===== config.mk =====
export PLATFORM = asap7
export DESIGN_NAME = pipelined_adder
export DESIGN_NICKNAME = d
export VERILOG_FILES = /design/src/rtl/pipelined_adder.sv
export SDC_FILE = /design/constraint.sdc
export NUM_CORES = 1
export LEC_CHECK = 0
export ABC_AREA = 1
export BUFFER_PORTS_ARGS = -buffer_cell BUFx2_ASAP7_75t_R
export CAP_MARGIN = 10
export CORE_MARGIN = 2
export CORE_UTILIZATION = 45
export CORNER = BC
export CTS_CLUSTER_DIAMETER = 30
export DETAILED_ROUTE_END_ITERATION = 16
export GPL_TIMING_DRIVEN = 0
export PLACE_DENSITY = 0.66
export SKIP_LAST_GASP = 1
export SLEW_MARGIN = 0
export SYNTH_ARGS = -nofsm -noshare
export SYNTH_HDL_FRONTEND = slang
export SYNTH_SLANG_ARGS = --single-unit

===== constraint.sdc =====
# times in ps, capacitances in fF
create_clock -name clk -period 270 [get_ports clk]
set_clock_uncertainty 10 [all_clocks]
set_input_delay 54 -clock clk [delete_from_list [all_inputs] [get_ports clk]]
set_output_delay 54 -clock clk [all_outputs]
set_load 1 [all_outputs]

===== src/rtl/pipelined_adder.sv =====
// Purpose: WIDTH-bit adder (a + b + c_in) split into STAGES ripple chunks, with one chunk per pipeline stage.
// Latency: STAGES cycles from input transfer to out_valid; one result per cycle while out_ready is high.
// Backpressure: valid/ready; empty stages keep accepting (bubbles collapse); in_ready drops only when every stage is full and stalled.
//
// Ports:
//   clk, rst_n            rising-edge clock, asynchronous active-low reset
//   in_valid / in_ready   operand handshake for a, b, c_in
//   out_valid / out_ready result handshake for sum, carry (and ovf)
//   sum, carry            (a + b + c_in) mod 2^WIDTH and carry-out of bit WIDTH-1
//   ovf                   signed overflow; present only when ADDER_OVF_EN is defined
// WIDTH must be a multiple of STAGES.
module pipelined_adder #(
    parameter int WIDTH  = 16,
    parameter int STAGES = 4
) (
    input  logic             clk,
    input  logic             rst_n,
    input  logic             in_valid,
    output logic             in_ready,
    input  logic [WIDTH-1:0] a,
    input  logic [WIDTH-1:0] b,
    input  logic             c_in,
    output logic             out_valid,
    input  logic             out_ready,
    output logic [WIDTH-1:0] sum,
    output logic             carry
`ifdef ADDER_OVF_EN
    ,
    output logic             ovf
`endif
);

    localparam int CW = WIDTH / STAGES;

    // Per-stage state: valid, carry out of this stage's chunk, the sum bits
    // produced so far, and the operands travelling alongside for later chunks.
    logic [STAGES-1:0] v_q;
    logic [STAGES-1:0] c_q;
    logic [WIDTH-1:0]  s_q [STAGES];
    logic [WIDTH-1:0]  a_q [STAGES];
    logic [WIDTH-1:0]  b_q [STAGES];

    logic [STAGES-1:0] adv;
    logic [STAGES-1:0] nxt_v;
    logic [STAGES-1:0] nxt_c;
    logic [WIDTH-1:0]  nxt_s [STAGES];
    logic [WIDTH-1:0]  nxt_a [STAGES];
    logic [WIDTH-1:0]  nxt_b [STAGES];

`ifdef ADDER_OVF_EN
    logic ovf_nxt;
    logic ovf_q;
`endif

    // A stage is blocked only if it and every stage downstream of it hold
    // data while the sink refuses. Scanning from the output end with a
    // running "all full and stalled" term avoids a self-referencing chain.
    always_comb begin : advance
        logic blocked;
        blocked = !out_ready;
        adv     = '0;
        for (int k = STAGES - 1; k >= 0; k--) begin
            blocked = blocked && v_q[k];
            adv[k]  = !blocked;
        end
    end

    assign in_ready = adv[0];

    // What each stage would load this cycle: its upstream operands plus the
    // chunk k sum, placed above the sum bits already produced upstream.
    always_comb begin : chunk_add
        int               p;
        logic [WIDTH-1:0] op_a;
        logic [WIDTH-1:0] op_b;
        logic [WIDTH-1:0] base;
        logic             cin;
        logic [CW:0]      t;
        nxt_v = '0;
        nxt_c = '0;
`ifdef ADDER_OVF_EN
        ovf_nxt = 1'b0;
`endif
        for (int k = 0; k < STAGES; k++) begin
            p = (k == 0) ? 0 : k - 1;
            if (k == 0) begin
                op_a     = a;
                op_b     = b;
                cin      = c_in;
                base     = '0;
                nxt_v[k] = in_valid && adv[0];
            end else begin
                op_a     = a_q[p];
                op_b     = b_q[p];
                cin      = c_q[p];
                base     = s_q[p];
                nxt_v[k] = v_q[p];
            end
            t = {1'b0, op_a[k*CW +: CW]} + {1'b0, op_b[k*CW +: CW]} + {{CW{1'b0}}, cin};
            nxt_s[k]              = base;
            nxt_s[k][k*CW +: CW]  = t[CW-1:0];
            nxt_c[k]              = t[CW];
            nxt_a[k]              = op_a;
            nxt_b[k]              = op_b;
`ifdef ADDER_OVF_EN
            // Final stage sees the complete sum, so the sign test lives here.
            if (k == STAGES - 1) begin
                ovf_nxt = (op_a[WIDTH-1] == op_b[WIDTH-1]) &&
                          (nxt_s[k][WIDTH-1] != op_a[WIDTH-1]);
            end
`endif
        end
    end

    always_ff @(posedge clk or negedge rst_n) begin
        if (!rst_n) begin
            v_q <= '0;
            c_q <= '0;
            for (int k = 0; k < STAGES; k++) begin
                s_q[k] <= '0;
                a_q[k] <= '0;
                b_q[k] <= '0;
            end
        end else begin
            for (int k = 0; k < STAGES; k++) begin
                if (adv[k]) begin
                    v_q[k] <= nxt_v[k];
                    c_q[k] <= nxt_c[k];
                    s_q[k] <= nxt_s[k];
                    a_q[k] <= nxt_a[k];
                    b_q[k] <= nxt_b[k];
                end
            end
        end
    end

`ifdef ADDER_OVF_EN
    always_ff @(posedge clk or negedge rst_n) begin
        if (!rst_n) begin
            ovf_q <= 1'b0;
        end else if (adv[STAGES-1]) begin
            ovf_q <= ovf_nxt;
        end
    end

    assign ovf = ovf_q;
`endif

    assign out_valid = v_q[STAGES-1];
    assign sum       = s_q[STAGES-1];
    assign carry     = c_q[STAGES-1];

endmodule


==> results of run 1 <==
power breakdown:
part | leakage, nW | switching, mW | total (mW) | internal [mW]
combinational | 20.6 | 0.278 | 0.546 | 0.268
sequential | 11.2 | 0.0899 | 0.746 | 0.656
clock | 1.52 | 0.170 | 0.336 | 0.166
total | 33.3 | 0.538 | 1.63 | 1.09
worst max-delay path: stages, from the launching register on:
cell                     delay (ps)
DFFASRHQNx1_ASAP7_75t_R          50
INVx1_ASAP7_75t_R                19
NAND2x2_ASAP7_75t_R              18
NOR2x2_ASAP7_75t_R               18
NAND2x2_ASAP7_75t_R              16
BUFx2_ASAP7_75t_R                16
stage by stage:
| stage | TNS, ps | setup WS [ps] | area (um2) | std cells |
|---|---|---|---|---|
| after detailed placement | -3.30 | -3.30 | 76.9 | 671 |
| final | 0 | 17.6 | 79.1 | 689 |
| after CTS | 0 | 16.4 | 79.1 | 689 |
| after global routing | 0 | 8.06 | 79.1 | 689 |
| after global placement | -2.42 | -2.42 | 76.3 | 669 |
| after floorplan | 0 | 49.6 | 69.7 | 526 |
area by class of cell:
cell class / instances / area [um2] / share of cell area, %
timing repair buffer: 61 / 5.00 / 6.32
clock inverter: 1 / 0.0875 / 0.111
buffer: 16 / 1.21 / 1.53
tie: 96 / 4.20 / 5.31
clock buffer: 14 / 1.76 / 2.23
multi-input combinational: 251 / 25.0 / 31.6
sequential: 96 / 36.4 / 46.0
tap: 88 / 2.57 / 3.24
inverter: 66 / 2.89 / 3.65
what timing repair did:
item / in CTS / in global routing
setup buffers: 4 / 0
endpoints found under the setup margin: 1 / 0
resized for setup: 1 / 0
state kept, by name, summed over array words and instances, names as in the netlist:
signal	count
a_q	20
b_q	20
c_q	4
chunk_add.base	12
chunk_add.op_a	4
chunk_add.op_b	4
nxt_s	12
sum	16
v_q	4
cell usage in the layout (no fill, tap or decap):
cell type / instances
INVx4_ASAP7_75t_R: 1
OR4x1_ASAP7_75t_R: 2
NOR2x2_ASAP7_75t_R: 2
AOI221x1_ASAP7_75t_R: 1
BUFx16f_ASAP7_75t_R: 2
INVx1_ASAP7_75t_R: 66
AND2x2_ASAP7_75t_R: 6
DFFASRHQNx1_ASAP7_75t_R: 96
AO21x1_ASAP7_75t_R: 86
OR2x2_ASAP7_75t_R: 2
OA221x2_ASAP7_75t_R: 1
AOI21x1_ASAP7_75t_R: 8
OA211x2_ASAP7_75t_R: 1
XNOR2x2_ASAP7_75t_R: 5
AND3x1_ASAP7_75t_R: 1
BUFx2_ASAP7_75t_R: 70
BUFx4_ASAP7_75t_R: 9
FAx1_ASAP7_75t_R: 8
XOR2x2_ASAP7_75t_R: 7
NAND2x2_ASAP7_75t_R: 2
OAI21x1_ASAP7_75t_R: 15
NOR2x1_ASAP7_75t_R: 87
TIEHIx1_ASAP7_75t_R: 96
BUFx12_ASAP7_75t_R: 3
OA21x2_ASAP7_75t_R: 2
NAND2x1_ASAP7_75t_R: 15
BUFx3_ASAP7_75t_R: 7
logic make-up after synthesis:
group | share of synthesized area (%)
compound gates | 16.7
xor+xnor | 2.94
fa+ha+maj | 2.49
buf+inv | 6.36
flops | 55.5
other cells | 0.0667
simple gates | 15.9
metal layers:
layer | vias up | wire, um | track usage, %
M7 | - | 0 | 0
M6 | 0 | 0 | 0
M5 | 0 | 43 | 2.14
M4 | 38 | 85 | 2.04
M3 | 172 | 502 | 10.1
M2 | 2131 | 445 | 12.1
M1 | 1555 | - | -
path summary, 6_finish.rpt:
check                      slack [ps]  cells past startpoint       end
hold / removal                      5                      2   b_q[58]
max in group asynchronous         150                      3   b_q[41]
setup reg to reg                   29                      9   b_q[57]
setup / recovery                   18                      5  in_ready
hold reg to reg                    28                      1    v_q[1]
min in group asynchronous           8                      1    sum[3]
==> insert_results.sql, run 1 <==
INSERT INTO impl_metrics (metric_group, metric, value, unit) VALUES
('outcome', 'result_of_the_run', 'completed', ''),
('critical_path', 'worstSetupStartpointType', 'register', ''),
('global_route', 'largest_net_degree_at_the_start_of_global_routing', '42', ''),
('critical_path', 'worst-endpoint-arrival', '188', 'ps'),
('die', 'rows', '44', ''),
('timing', 'final_hold_viol_count', '0', ''),
('logic_synthesis', 'yosys_most_used_dff', 'DFFASRHQNx1_ASAP7_75t_R', ''),
('critical_path', 'setup.worst_path.start', 'v_q[2]', ''),
('logic_synthesis', 'fraction_of_synthesis_flops_using_an_asynchronous_set_or_reset_pin', '100', '%'),
('timing', 'timing.final.setup_violations', '0', ''),
('route', 'routed_wirelength', '1080', 'um'),
('hold_path', 'hold_path.startpoint', 'b[10]', ''),
('global_route', 'grt.total_usage', '5.38', '%'),
('power', 'design_power_total', '1.63', 'mW'),
('route', 'detailroute.via_count', '3896', ''),
('timing', 'max_clock_freq', '3960', 'MHz'),
('logic_synthesis', 'synth_seq_cells', '96', ''),
('timing', 'timing.final.crit_share', '93.5', '%'),
('logic_synthesis', 'synth.avg_cell_area', '0.152', 'um2'),
('cells_and_area', 'drive_above_1_share', '20.0', '%'),
('die', 'fp.coreArea', '142', 'um2'),
('logic_synthesis', 'synth_top_cells_by_area', 'DFFASRHQNx1_ASAP7_75t_R 56%, NOR2x1_ASAP7_75t_R 12%, AO21x1_ASAP7_75t_R 11%', ''),
('cells_and_area', 'final_util', '55.6', '%'),
('placement', 'detailedPlacementHpwl', '861', 'um'),
('timing', 'drv_slew', '0', ''),
('run', 'timing.max_cap.violations', '0', ''),
('critical_path', 'cp_max_fo', '9', ''),
('timing', 'timing_worst_slew_pin_value', '107', 'ps'),
('clock_network', 'clk_pin_slew', '20', 'ps'),
('power', 'cellLeakagePower', '33.3', 'nW'),
('cells_and_area', 'layout.filler_cells', '775', ''),
('logic_synthesis', 'synthDominantCellAreaShare', '55.5', '%'),
('route', 'drt_pass1_iterations', '3', ''),
('logic_synthesis', 'portion_of_the_post_synthesis_area_used_by_sequential_elements', '55.5', '%'),
('placement', 'port_buf_inserts', '55', ''),
('cells_and_area', 'synthToLayoutAreaGrowth', '20.7', '%'),
('cells_and_area', 'antenna-diode-count', '0', ''),
('die', 'start_util', '46.0', '%'),
('die', 'die_y', '16.1', 'um'),
('global_route', 'grt_pass1_vias', '3711', ''),
('placement', 'gp_congestion', '0.532', ''),
('clock_network', 'cts_root_buffer', 'BUFx4_ASAP7_75t_R', ''),
('clock_network', 'clk_latency', '49', 'ps'),
('route', 'initial_detailed_routing_violation_count', '93', ''),
('timing', 'final.min_clock_period', '252', 'ps'),
('cells_and_area', 'num-nets-final', '642', ''),
('critical_path', 'criticalPathCategory', 'register to output port', ''),
('route', 'routed_via_density', '5.65', ''),
('logic_synthesis', 'synthesis.instances', '431', ''),
('logic_synthesis', 'netlist.top_cell.by_area', 'DFFASRHQNx1_ASAP7_75t_R', ''),
('logic_synthesis', 'yosysWarningCount', '1', ''),
('route', 'drc', '0', ''),
('route', 'drt-wirelength-per-cell', '1.56', 'um'),
('global_route', 'globalRouteOverflowTotal', '0', ''),
('logic_synthesis', 'synth_common_cells', '96 x DFFASRHQNx1_ASAP7_75t_R, 87 x NOR2x1_ASAP7_75t_R, 86 x AO21x1_ASAP7_75t_R', ''),
('die', 'ioPinCount', '56', ''),
('die', 'die_x', '16.1', 'um'),
('timing', 'grt_setup_unrepaired', 'no', ''),
('power', 'ir_worst_vdd', '3.96', 'mV'),
('logic_synthesis', 'synthesis.area', '65.6', 'um2'),
('route', 'detail-route-antenna-nets', '0', ''),
('critical_path', 'cp-end-kind', 'output port', ''),
('logic_synthesis', 'ys_types', '23', ''),
('clock_network', 'cts.htree.levels', '3', ''),
('hold_path', 'hold_path_class', 'input port to register', ''),
('power', 'cellPowerDensity', '20600', 'nW/um2'),
('global_route', 'wire_length_of_the_first_global_routing_pass', '1810', 'um'),
('logic_synthesis', 'yosysMostFrequentCell', 'DFFASRHQNx1_ASAP7_75t_R', ''),
('timing', 'slew_headroom', '66.5', '%'),
('clock_network', 'inserted_clock_buffers', '9', ''),
('timing', 'hold_slack', '5.31', 'ps'),
('critical_path', 'regToRegStartpoint', 'v_q[2]', ''),
('clock_network', 'numClockSinks', '96', ''),
('clock_network', 'cts_buffer_depth', '2', ''),
('clock_network', 'tritoncts', 'done', ''),
('die', 'die_area', '258', 'um2'),
('clock_network', 'cts-hold-fix-buffers', '0', ''),
('critical_path', 'critPathRequiredTime', '206', 'ps');
Power figures use the tool's default switching activity.
==> inputs of run 2 (changes only) <==
Settings changed: BUFFER_PORTS_ARGS -buffer_cell BUFx2_ASAP7_75t_R to -buffer_cell BUFx4_ASAP7_75t_R.
==> insert_results.sql, run 2 (same netlist as run 1, synthesis figures left out) <==
INSERT INTO impl_metrics (metric_group, metric, value, unit) VALUES
('clock_network', 'inserted_clock_buffers', '9', ''),
('power', 'p_sw_share', '33.0', '%'),
('power', 'total_switching_power', '0.546', 'mW'),
('clock_network', 'tritoncts', 'done', ''),
('cells_and_area', 'synthToLayoutAreaGrowth', '22.1', '%'),
('timing', 'drv_slew', '0', ''),
('clock_network', 'clk_pin_slew', '21', 'ps'),
('power', 'intPower', '1.11', 'mW'),
('critical_path', 'critPathRequiredTime', '206', 'ps'),
('cells_and_area', 'final_util', '56.2', '%'),
('timing', 'grt_setup_unrepaired', 'no', ''),
('outcome', 'result_of_the_run', 'completed', ''),
('power', 'ir_worst_vdd', '4.15', 'mV'),
('critical_path', 'criticalPathCategory', 'register to output port', ''),
('clock_network', 'numClockSinks', '96', ''),
('die', 'die_y', '16.1', 'um'),
('run', 'timing.max_cap.violations', '0', ''),
('clock_network', 'cts_buffer_depth', '2', ''),
('power', 'cellPowerDensity', '20700', 'nW/um2'),
('route', 'routed_via_density', '5.65', ''),
('power', 'sequentialPowerShare', '45.1', '%'),
('power', 'combinational_power_share', '34.7', '%'),
('clock_network', 'cts.htree.levels', '3', ''),
('cells_and_area', 'drive_above_1_share', '19.8', '%'),
('die', 'rows', '44', ''),
('route', 'initial_detailed_routing_violation_count', '108', ''),
('route', 'detail-route-antenna-nets', '0', ''),
('timing', 'max_clock_freq', '3880', 'MHz'),
('cells_and_area', 'antenna-diode-count', '0', ''),
('global_route', 'grt_pass1_vias', '3606', ''),
('hold_path', 'worst_hold_path.endpoint', 'v_q[0]', ''),
('timing', 'final.min_clock_period', '258', 'ps'),
('power', 'cellLeakagePower', '34.4', 'nW'),
('critical_path', 'worstSetupStartpointType', 'register', ''),
('route', 'drc', '0', ''),
('placement', 'detailedPlacementHpwl', '820', 'um'),
('cells_and_area', 'num-nets-final', '640', ''),
('timing', 'slew_headroom', '18.9', '%'),
('die', 'start_util', '46.0', '%'),
('placement', 'port_buf_inserts', '55', ''),
('timing', 'timing_worst_slew_pin_value', '260', 'ps'),
('clock_network', 'clk_latency', '49', 'ps'),
('global_route', 'largest_net_degree_at_the_start_of_global_routing', '97', ''),
('timing', 'timing.final.setup_violations', '0', ''),
('placement', 'detailedPlace.worstSlack', '-10.3', 'ps'),
('clock_network', 'cts-hold-fix-buffers', '0', ''),
('global_route', 'globalRouteOverflowTotal', '0', ''),
('critical_path', 'worst-endpoint-arrival', '194', 'ps'),
('route', 'drt-wirelength-per-cell', '1.54', 'um'),
('critical_path', 'worstRegToRegCells', '8', ''),
('global_route', 'wire_length_of_the_first_global_routing_pass', '1770', 'um'),
('clock_network', 'cts_root_buffer', 'BUFx4_ASAP7_75t_R', ''),
('die', 'ioPinCount', '56', ''),
('power', 'share_clk_of_total_power', '20.2', '%'),
('die', 'fp.coreArea', '142', 'um2'),
('hold_path', 'hold_path_class', 'input port to register', ''),
('critical_path', 'regToRegStartpoint', 'v_q[2]', ''),
('timing', 'timing.final.crit_share', '95.4', '%'),
('global_route', 'grt.total_usage', '5.25', '%'),
('cells_and_area', 'final_cell_mix', '96 x DFFASRHQNx1_ASAP7_75t_R, 96 x TIEHIx1_ASAP7_75t_R, 87 x NOR2x1_ASAP7_75t_R', ''),
('critical_path', 'cp-end-kind', 'output port', ''),
('placement', 'gp_congestion', '0.531', ''),
('route', 'routed_wirelength', '1060', 'um'),
('critical_path', 'worstReg2RegEnd', 'b_q[61]', ''),
('timing', 'post-route-worst-setup-slack', '12.5', 'ps'),
('critical_path', 'regToRegSetupSlack', '29', 'ps'),
('die', 'die_area', '258', 'um2'),
('route', 'drt_pass1_iterations', '2', ''),
('hold_path', 'hold-path-cell-count', '2', ''),
('timing', 'final_hold_viol_count', '0', ''),
('cells_and_area', 'layout.filler_cells', '787', ''),
('hold_path', 'hold_path.startpoint', 'in_valid', ''),
('route', 'detailroute.via_count', '3884', ''),
('die', 'die_x', '16.1', 'um'),
('critical_path', 'cp_max_fo', '9', '');
==> run 2: cell type report <==
| type | count | area (um2) | share of cell area, % |
|---|---|---|---|
| repair buffers | 59 | 5.96 | 7.45 |
| clock buffers | 12 | 1.56 | 1.95 |
| multi-input cells | 251 | 25.0 | 31.2 |
| well taps | 88 | 2.57 | 3.20 |
| flip-flops and latches | 96 | 36.4 | 45.4 |
| tie cells | 96 | 4.20 | 5.24 |
| clock inverters | 4 | 0.292 | 0.364 |
| inverters | 66 | 2.89 | 3.60 |
| plain buffers | 16 | 1.21 | 1.51 |
==> run 2: layer usage <==
metal	vias to the layer above	track usage, %	wire length (um)
M6	0	0	0
M4	39	2.01	80
M2	2137	12.2	448
M3	156	9.59	487
M1	1552	-	-
M7	-	0	0
M5	0	2.11	41
==> run 2: critical path, cell delays in order, from the launching register on <==
cell                     delay (ps)
DFFASRHQNx1_ASAP7_75t_R          50
INVx1_ASAP7_75t_R                20
NAND2x2_ASAP7_75t_R              18
NOR2x2_ASAP7_75t_R               18
NAND2x2_ASAP7_75t_R              16
BUFx4_ASAP7_75t_R                20
==> run 2: through the flow <==
step	TNS (ps)	hold slack, ps	total power, mW	instances	instance area [um2]
global placement	-9.38	29.2	1.33	669	77.9
finish	0	8.98	1.65	688	80.1
floorplan	0	27.1	1.19	526	69.7
global route	0	6.47	1.72	688	80.1
CTS	0	7.81	1.66	688	80.1
detailed placement	-10.3	29.5	1.34	669	77.9
==> run 2: worst max path at each step <==
stage,from,endpoint,slack [ps],cells after the start
2_1_floorplan,v_q[3],in_ready,50,5
3_3_place_gp,out_ready,in_ready,-9,7
3_5_place_dp,out_ready,in_ready,-10,7
4_1_cts,v_q[2],in_ready,11,5
5_1_grt,v_q[2],in_ready,0.3,5
6_report,v_q[2],in_ready,12,5
==> run 2: power groups by stage <==
stage	clock network (mW)	registers (mW)	logic [mW]
floorplan	0	0.751	0.438
global placement	0	0.760	0.571
detailed placement	0	0.762	0.576
CTS	0.336	0.747	0.581
global route	0.352	0.754	0.609
finish	0.335	0.746	0.573
==> run 2: timing repair <==
item / in CTS / in global routing
endpoints found under the hold margin: 0 / 0
resized for setup: 1 / 0
setup buffers: 4 / 0
setup endpoints to repair: 1 / 0
==> inputs of run 3 (changes only) <==
Settings changed: CORE_UTILIZATION 45 to 35, GPL_TIMING_DRIVEN 0 to unset, PLACE_DENSITY 0.66 to unset.
==> insert_results.sql, run 3 (same netlist as run 1, synthesis figures left out) <==
INSERT INTO impl_metrics (metric_group, metric, value, unit) VALUES
('outcome', 'result_of_the_run', 'completed', ''),
('hold_path', 'hold-path-cell-count', '2', ''),
('critical_path', 'criticalPathCategory', 'register to output port', ''),
('power', 'cellPowerDensity', '20200', 'nW/um2'),
('critical_path', 'critPathRequiredTime', '206', 'ps'),
('critical_path', 'cp-end-kind', 'output port', ''),
('die', 'fp.coreArea', '184', 'um2'),
('clock_network', 'cts.htree.levels', '3', ''),
('critical_path', 'worstReg2RegEnd', 'c_q[0]', ''),
('timing', 'timing_worst_slew_pin_value', '172', 'ps'),
('global_route', 'largest_net_degree_at_the_start_of_global_routing', '73', ''),
('critical_path', 'cp_max_fo', '4', ''),
('cells_and_area', 'num-nets-final', '627', ''),
('cells_and_area', 'drive_above_1_share', '17.9', '%'),
('cells_and_area', 'final_cell_mix', '96 x DFFASRHQNx1_ASAP7_75t_R, 96 x TIEHIx1_ASAP7_75t_R, 87 x NOR2x1_ASAP7_75t_R', ''),
('clock_network', 'cts_root_buffer', 'BUFx4_ASAP7_75t_R', ''),
('route', 'drc', '0', ''),
('global_route', 'grt_pass1_vias', '3473', ''),
('route', 'detailroute.via_count', '3823', ''),
('route', 'initial_detailed_routing_violation_count', '123', ''),
('timing', 'grt_setup_unrepaired', 'no', ''),
('timing', 'timing.final.crit_share', '94.5', '%'),
('die', 'start_util', '35.7', '%'),
('run', 'timing.max_cap.violations', '0', ''),
('critical_path', 'worstRegToRegCells', '7', ''),
('die', 'rows', '50', ''),
('clock_network', 'numClockSinks', '96', ''),
('timing', 'max_clock_freq', '3920', 'MHz'),
('clock_network', 'clk_latency', '50', 'ps'),
('timing', 'fin_tns_setup', '0', 'ps'),
('die', 'die_area', '313', 'um2'),
('route', 'drt-wirelength-per-cell', '1.51', 'um'),
('clock_network', 'tritoncts', 'done', ''),
('cells_and_area', 'antenna-diode-count', '0', ''),
('route', 'routed_wirelength', '1040', 'um'),
('route', 'drt_pass1_iterations', '2', ''),
('global_route', 'grt.total_usage', '4.17', '%'),
('cells_and_area', 'final_util', '43.2', '%'),
('critical_path', 'regToRegSetupSlack', '62', 'ps'),
('hold_path', 'hold_path.startpoint', 'in_valid', ''),
('route', 'routed_via_density', '5.56', ''),
('placement', 'detailedPlace.worstSlack', '53.7', 'ps'),
('clock_network', 'postCtsSetupBuffers', '0', ''),
('timing', 'final.min_clock_period', '255', 'ps'),
('placement', 'port_buf_inserts', '55', ''),
('critical_path', 'worst-endpoint-arrival', '191', 'ps'),
('placement', 'gp_congestion', '0.518', ''),
('clock_network', 'inserted_clock_buffers', '9', ''),
('critical_path', 'worstSetupStartpointType', 'register', ''),
('placement', 'detailedPlacementHpwl', '776', 'um'),
('clock_network', 'cts_buffer_depth', '2', ''),
('power', 'ir_worst_vdd', '4.30', 'mV'),
('timing', 'timing.final.setup_violations', '0', ''),
('cells_and_area', 'synthToLayoutAreaGrowth', '21.0', '%'),
('timing', 'final_hold_viol_count', '0', ''),
('timing', 'slew_headroom', '46.2', '%'),
('timing', 'post-route-worst-setup-slack', '14.8', 'ps'),
('die', 'die_x', '17.7', 'um'),
('power', 'cellLeakagePower', '33.5', 'nW'),
('route', 'detail-route-antenna-nets', '0', ''),
('global_route', 'wire_length_of_the_first_global_routing_pass', '1720', 'um'),
('timing', 'drv_slew', '0', ''),
('hold_path', 'worst_hold_path.endpoint', 'v_q[0]', ''),
('global_route', 'globalRouteOverflowTotal', '0', ''),
('die', 'ioPinCount', '56', ''),
('hold_path', 'hold_path_class', 'input port to register', ''),
('clock_network', 'clk_pin_slew', '22', 'ps'),
('die', 'die_y', '17.7', 'um'),
('critical_path', 'regToRegStartpoint', 'v_q[2]', '');
## run 3: cell types whose count changed in the layout (fill, tap and decap cells not counted), sizes merged
cell | before | now
BUF | 87 | 72
INV | 70 | 72
## run 3: timing repair
| item | 4_1_cts | 5_1_grt |
|---|---|---|
| hold buffers | 1 | 0 |
| resized for setup | 0 | 0 |
| setup endpoints to repair | 0 | 0 |
| endpoints found under the hold margin | 6 | 0 |
## run 3: worst max-delay path by stage
stage	end	start	slack [ps]	cells after the start
after floorplan	in_ready	v_q[3]	50	5
after global placement	c_q[0]	out_ready	55	9
after detailed placement	c_q[0]	out_ready	54	9
after CTS	in_ready	v_q[2]	13	5
after global routing	in_ready	v_q[2]	4	5
final	in_ready	v_q[2]	15	5
## run 3: where the power goes
part           internal (mW)  switching (mW)  total [mW]
Sequential             0.655          0.0890       0.744
Combinational          0.293           0.274       0.568
Clock                 0.0995           0.190       0.290
Total                   1.05           0.553        1.60
## run 3: metrics by stage
| stage | hold WS (ps) | cell area (um2) | power [mW] | instances |
|---|---|---|---|---|
| 3_3_place_gp | 29.3 | 77.7 | 1.33 | 670 |
| 2_1_floorplan | 27.1 | 69.7 | 1.19 | 526 |
| 5_1_grt | 6.14 | 79.3 | 1.67 | 687 |
| 3_5_place_dp | 29.5 | 77.7 | 1.33 | 670 |
| 6_report | 9.11 | 79.3 | 1.60 | 687 |
| 4_1_cts | 7.29 | 79.3 | 1.62 | 687 |
## run 3: cell type report
cell class	count	area, um2
tap	100	2.92
tie	96	4.20
clock buffer	10	0.991
clock inverter	6	0.525
inverter	66	2.89
fill	947	104
sequential	96	36.4
timing repair buffer	62	6.44
multi-input combinational	251	25.0
## run 3: critical path, stage by stage, from the launching register on
cell	delay, ps
DFFASRHQNx1_ASAP7_75t_R	51
INVx1_ASAP7_75t_R	17
NAND2x1_ASAP7_75t_R	23
NOR2x2_ASAP7_75t_R	15
NAND2x2_ASAP7_75t_R	13
BUFx4_ASAP7_75t_R	21
## run 3: routing by layer
layer	share of wire (%)	routed length (um)	GRT usage, %
M2	46	474	10.1
M3	43	443	6.84
M4	6.1	63	1.54
M5	5.5	57	2.31
M6	0	0	0
M7	0	0	0
